===== src/rtl/nes_joypad_port_if.sv =====
// ============================================================================
// nes_joypad_port_if : CPU-side bus bundle for the $4016/$4017 controller ports
// Revision: 1.0
// ============================================================================
`default_nettype none

interface nes_joypad_port_if;
    logic [15:0] i_address;
    logic        i_rw;
    logic [7:0]  i_data;
    logic [7:0]  o_data;
    logic        o_data_en;

    modport master (
        output i_address,
        output i_rw,
        output i_data,
        input  o_data,
        input  o_data_en
    );

    modport slave (
        input  i_address,
        input  i_rw,
        input  i_data,
        output o_data,
        output o_data_en
    );
endinterface

`default_nettype wire


===== src/rtl/nes_joypad_port.sv =====
// ============================================================================
// nes_joypad_port : strobe latch and two serial shift registers for NES pads
// Revision: 1.0
// ============================================================================
`default_nettype none

module nes_joypad_port #(
    parameter logic [15:0] BASE_ADDR = 16'h4016,
    parameter logic [7:0]  OPEN_BUS  = 8'h40
) (
    input  wire logic           i_clk,
    input  wire logic           i_reset,
    input  wire logic           i_clk_en,
    nes_joypad_port_if.slave    bus,
    output logic                o_strobe,
    input  wire logic [7:0]     i_pad1_buttons,
    input  wire logic [7:0]     i_pad2_buttons
);

    logic       strobe_q, strobe_d;
    logic [7:0] shift1_q, shift1_d;
    logic [7:0] shift2_q, shift2_d;

    logic w_sel1, w_sel2, w_read, w_wr1, w_load;
    logic w_bit1, w_bit2;
    logic [6:0] w_unused_data;

    assign w_sel1 = (bus.i_address == BASE_ADDR);
    assign w_sel2 = (bus.i_address == (BASE_ADDR + 16'd1));
    assign w_read = bus.i_rw & (w_sel1 | w_sel2);
    assign w_wr1  = ~bus.i_rw & w_sel1;
    // The edge that clears strobe still reloads, since the pre-edge strobe is 1.
    assign w_load = strobe_q | (w_wr1 & bus.i_data[0]);

    assign w_bit1 = strobe_q ? i_pad1_buttons[0] : shift1_q[0];
    assign w_bit2 = strobe_q ? i_pad2_buttons[0] : shift2_q[0];
    assign w_unused_data = bus.i_data[7:1];

    always_comb begin
        bus.o_data    = 8'h00;
        bus.o_data_en = 1'b0;
        if (w_read) begin
            bus.o_data_en = 1'b1;
            bus.o_data    = {OPEN_BUS[7:1], (w_sel1 ? w_bit1 : w_bit2)};
        end
    end

    always_comb begin
        strobe_d = strobe_q;
        shift1_d = shift1_q;
        shift2_d = shift2_q;
        if (i_clk_en) begin
            if (w_wr1) begin
                strobe_d = bus.i_data[0];
            end
            if (w_load) begin
                shift1_d = i_pad1_buttons;
                shift2_d = i_pad2_buttons;
            end else if (w_read) begin
                // Shift in 1s so an exhausted register keeps reading 1.
                if (w_sel1) shift1_d = {1'b1, shift1_q[7:1]};
                if (w_sel2) shift2_d = {1'b1, shift2_q[7:1]};
            end
        end
    end

    always_ff @(negedge i_clk or posedge i_reset) begin
        if (i_reset) begin
            strobe_q <= 1'b0;
            shift1_q <= 8'hFF;
            shift2_q <= 8'hFF;
        end else begin
            strobe_q <= strobe_d;
            shift1_q <= shift1_d;
            shift2_q <= shift2_d;
        end
    end

    assign o_strobe = strobe_q;

endmodule

`default_nettype wire

===== src/flat_wrapper.sv =====
// flat-port wrapper written by rule: the top's interface ports become plain ports
module nes_joypad_port_flat 
#(
    parameter logic [15:0] BASE_ADDR = 16'h4016,
    parameter logic [7:0]  OPEN_BUS  = 8'h40
)
  (i_clk, i_reset, i_clk_en, o_strobe, i_pad1_buttons, i_pad2_buttons, bus_i_address, bus_i_rw, bus_i_data, bus_o_data, bus_o_data_en);
  nes_joypad_port_if bus_i ();
  input  wire logic i_clk;
  input  wire logic i_reset;
  input  wire logic i_clk_en;
  output logic o_strobe;
  input  wire logic [7:0] i_pad1_buttons;
  input  wire logic [7:0] i_pad2_buttons;
  input wire logic [$bits(bus_i.i_address)-1:0] bus_i_address;
  input wire logic [$bits(bus_i.i_rw)-1:0] bus_i_rw;
  input wire logic [$bits(bus_i.i_data)-1:0] bus_i_data;
  output wire logic [$bits(bus_i.o_data)-1:0] bus_o_data;
  output wire logic [$bits(bus_i.o_data_en)-1:0] bus_o_data_en;
  assign bus_i.i_address = bus_i_address;
  assign bus_i.i_rw = bus_i_rw;
  assign bus_i.i_data = bus_i_data;
  assign bus_o_data = bus_i.o_data;
  assign bus_o_data_en = bus_i.o_data_en;
  nes_joypad_port #(.BASE_ADDR(BASE_ADDR), .OPEN_BUS(OPEN_BUS)) u_core (.i_clk(i_clk), .i_reset(i_reset), .i_clk_en(i_clk_en), .bus(bus_i), .o_strobe(o_strobe), .i_pad1_buttons(i_pad1_buttons), .i_pad2_buttons(i_pad2_buttons));
endmodule

===== config.mk =====
export PLATFORM = asap7
export DESIGN_NAME = nes_joypad_port_flat
export DESIGN_NICKNAME = d
export VERILOG_FILES = /design/src/rtl/nes_joypad_port_if.sv /design/src/rtl/nes_joypad_port.sv /design/src/flat_wrapper.sv
export SDC_FILE = /design/constraint.sdc
export NUM_CORES = 1
export LEC_CHECK = 0
export BUFFER_PORTS_ARGS = -buffer_cell BUFx3_ASAP7_75t_R
export CAP_MARGIN = 30
export CORE_MARGIN = 1.2
export CORE_UTILIZATION = 51
export CORNER = BC
export CTS_CLUSTER_DIAMETER = 40
export DETAILED_ROUTE_END_ITERATION = 12
export PLACE_DENSITY = 0.81
export SYNTH_ARGS = -nofsm -noshare
export SYNTH_HDL_FRONTEND = slang
export SYNTH_SLANG_ARGS = --single-unit

===== constraint.sdc =====
# times in ps, capacitances in fF
create_clock -name i_clk -period 300 [get_ports i_clk]
set_input_delay 60 -clock i_clk [delete_from_list [all_inputs] [get_ports i_clk]]
set_output_delay 60 -clock i_clk [all_outputs]
set_load 0.5 [all_outputs]

==> impl_metrics.json <==
{
  "cts.sinks": 17,
  "synthAdderAreaFrac_pct": 0,
  "drive_gt1_share_pct": 44.0,
  "clk_latency_ps": 44,
  "clock_path_buffers": 2,
  "setup_viol": 19,
  "synth-simple-area-share_pct": 27.4,
  "drv_slew": 0,
  "p_per_area_mw_per_mm2": 6610,
  "die_w_microns": 8.61,
  "pwr-share-comb_pct": 20.2,
  "cpMaxStageDelayCell": "DFFASRHQNx1",
  "final_cell_count_no_fill": 292,
  "hold_violations": 0,
  "first_iter_violations": 45,
  "cp.required_ps": 240,
  "synth_comb_area_leader": "compound AO/OA/AOI/OAI gates",
  "cp_top_family": "flip-flops",
  "clockPowerShare_pct": 42.2,
  "post_dp_cell_area_sq_um": 26.2,
  "cp.arrival_ps": 325,
  "outcome": "finished with violations",
  "ys_warn_count": 1,
  "first_pass_iters": 4,
  "routed-wl-m3_microns": 246,
  "grt_pass1_wl_microns": 807,
  "ys.flop_type": "DFFASRHQNx1",
  "vias_per_cell": 6.13,
  "post-route-util_pct": 79.4,
  "mappedNetlistArea_sq_um": 19.7,
  "power_frac_seq_pct": 37.6,
  "dp_hpwl_microns": 343,
  "final_area_sq_um": 29.0,
  "die_y_microns": 8.61,
  "endpoint_kind": "primary output",
  "cp.buffers_inverters": 2,
  "gp_congestion": 0.512,
  "seq_area_frac_synth_pct": 32.8,
  "start_util_pct": 53.7,
  "layout.area.seq_sq_um": 6.44,
  "synth_cell_types": 26,
  "wl_m4_microns": 61,
  "fillCellCount": 179,
  "setup_slack_ps": -85.2,
  "async_reset_ff_share_pct": 100,
  "cts-buffers-inserted": 3,
  "total_leakage_power_nw": 18.9,
  "relSlewSlack_pct": 84.2,
  "io_buffer_count": 40,
  "synthCells": 149,
  "vdd_drop_max_v": 0.00237,
  "grtUsageTotal_pct": 8.27,
  "slowest_delay_ps": 52,
  "cp_max_fo": 4,
  "grt_overflow": 0,
  "drc": 0,
  "violations": "setup timing",
  "switchingPower_w": 0.0000726,
  "path_clk_slew_ps": 11,
  "antenna_violating_nets_post_route": 0,
  "cap_violations": 0,
  "dp_worst_setup_slack_ps": -98.2,
  "fp-row-count": 22,
  "synthXorXnorAreaFrac_pct": 0,
  "wl_per_cell_microns": 1.71,
  "synth-compound-area-share_pct": 29.7,
  "whs_ps": 48.2,
  "grt_max_degree": 18,
  "crit_chain": "BUFx6f, NOR2x2, AOI211x1, AO21x1, AND2x2, BUFx3",
  "m2Wirelength_microns": 162,
  "p_int_w": 0.000119,
  "grt_pass1_vias": 1822,
  "worst_pin_slew_ps": 50.7,
  "cts_tree": "done",
  "skew_ps": 3.56,
  "layout.nets": 293,
  "multiInputGateArea_sq_um": 11.5,
  "min_path_type": "reg2reg",
  "path_class": "reg2out",
  "top_level_ports": 54,
  "highest_layer": "M5",
  "hold_buffers": 0,
  "n_antenna_cell": 0,
  "htree_levels": 1,
  "start_kind": "register",
  "placed_cells": 259,
  "core-area_sq_um": 36.6,
  "ys_seq_elements": 17,
  "rsz0062_at_grt": "yes",
  "syn_area_per_cell_sq_um": 0.132,
  "totalWireLength_microns": 498,
  "dieArea_sq_um": 74.1,
  "swShare_pct": 37.9,
  "cts-root-buf": "BUFx2",
  "num_vias": 1789,
  "syn_to_final_growth_pct": 47.7
}
-- power groups by stage --
stage / sequential [W] / clock (W) / combinational, W
after detailed placement: 0.0000732 / 0.0000179 / 0.0000371
after CTS: 0.0000721 / 0.0000810 / 0.0000382
after global placement: 0.0000732 / 0.0000179 / 0.0000366
after floorplan: 0.0000730 / 0.0000179 / 0.0000172
after global routing: 0.0000721 / 0.0000904 / 0.0000404
final: 0.0000721 / 0.0000810 / 0.0000387
-- cell usage after synthesis, types with 3 or more instances --
library cell / instances / area, sq um
OA21x2: 17 / 1.74
AND2x2: 4 / 0.350
AND3x1: 16 / 1.40
DFFASRHQNx1: 17 / 6.44
AO21x1: 5 / 0.437
BUFx2: 11 / 0.802
INVx1: 11 / 0.481
AO221x1: 7 / 1.02
NAND2x1: 9 / 0.787
AOI221x1: 7 / 1.43
OR4x2: 3 / 0.350
NOR2x1: 16 / 1.40
AOI21x1: 8 / 0.933
BUFx3: 3 / 0.262
-- path summary, 6_finish.rpt --
path | slack [ps] | depth (start not counted) | start | endpoint
hold / removal | 48 | 2 | u_core.shift1_q[3] | u_core.shift1_q[3]
setup / recovery | -85 | 6 | u_core.o_strobe | bus_o_data[0]
setup reg to reg | 101 | 8 | u_core.o_strobe | u_core.shift2_q[2]
min in group asynchronous | 186 | 3 | i_reset | u_core.o_strobe
max in group asynchronous | 81 | 3 | i_reset | u_core.shift2_q[0]
hold reg to reg | 48 | 2 | u_core.shift1_q[3] | u_core.shift1_q[3]
-- final cells by class --
cell class              instances  share of cell area, %
tie cells                      23                   3.47
clock inverters                18                   2.71
well taps                      44                   4.42
flip-flops and latches         17                   22.2
inverters                      11                   1.81
clock buffers                   3                  0.753
repair buffers                 73                   25.1
multi-input cells             103                   39.6
-- state kept, by name, indices dropped and copies added, names as in the netlist --
name / flops
u_core.o_strobe: 1
u_core.shift1_q: 8
u_core.shift2_q: 8
-- per-stage QoR --
stage          power (W)  setup TNS [ps]
6_report        0.000192            -886
3_5_place_dp    0.000128           -1694
2_1_floorplan   0.000108           -1258
5_1_grt         0.000203            -929
3_3_place_gp    0.000128           -1661
4_1_cts         0.000191            -855
-- layer usage --
| metal | GRT usage, % | vias to the layer above |
|---|---|---|
| M7 | 0 | - |
| M6 | 0 | 0 |
| M5 | 3.80 | 0 |
| M4 | 4.36 | 37 |
| M3 | 17.1 | 125 |
| M2 | 15.0 | 930 |
| M1 | - | 697 |
-- cell usage in the layout, fill, tap and decap left out, drive strengths merged --
| master | Yosys | final |
|---|---|---|
| AOI221 | 7 | 7 |
| DFFASRHQN | 17 | 17 |
| AND2 | 4 | 4 |
| AOI211 | 1 | 1 |
| OR2 | 2 | 2 |
| OA21 | 17 | 17 |
| NAND2 | 10 | 11 |
| OAI21 | 1 | 1 |
| AOI21 | 8 | 8 |
| NOR3 | 2 | 2 |
| INV | 12 | 29 |
| TIELO | 1 | 6 |
| AO221 | 7 | 7 |
| OR5 | 1 | 1 |
| BUF | 16 | 76 |
| TIEHI | 1 | 17 |
| NOR2 | 16 | 16 |
| AO21 | 5 | 5 |
| OR4 | 5 | 5 |
| AND3 | 16 | 16 |
-- worst reg2reg max path, stage delays in order, from the launching register on --
cell and delay (ps):
DFFASRHQNx1 51, INVx3 11, BUFx6f 15, BUFx3 14, BUFx3 14, AOI21x1 24, NOR2x1 25, BUFx6f 21
AOI21x1 11
-- logic make-up (layout without fill, tap and decap cells) --
family                 Yosys count  in the layout
and+or+nand+nor                 56             57
AOI/OAI and AO/OA               46             46
buffers and inverters           28            105
DFF                             17             17
other                            2             23
-- what timing repair did --
item                       4_1_cts  5_1_grt
gates cloned                     3        0
setup endpoints to repair       19       19
pin swaps                       19        4
setup buffers                    9        1
resized for setup               17        0
Note: power is estimated with default switching activity, not from simulation.
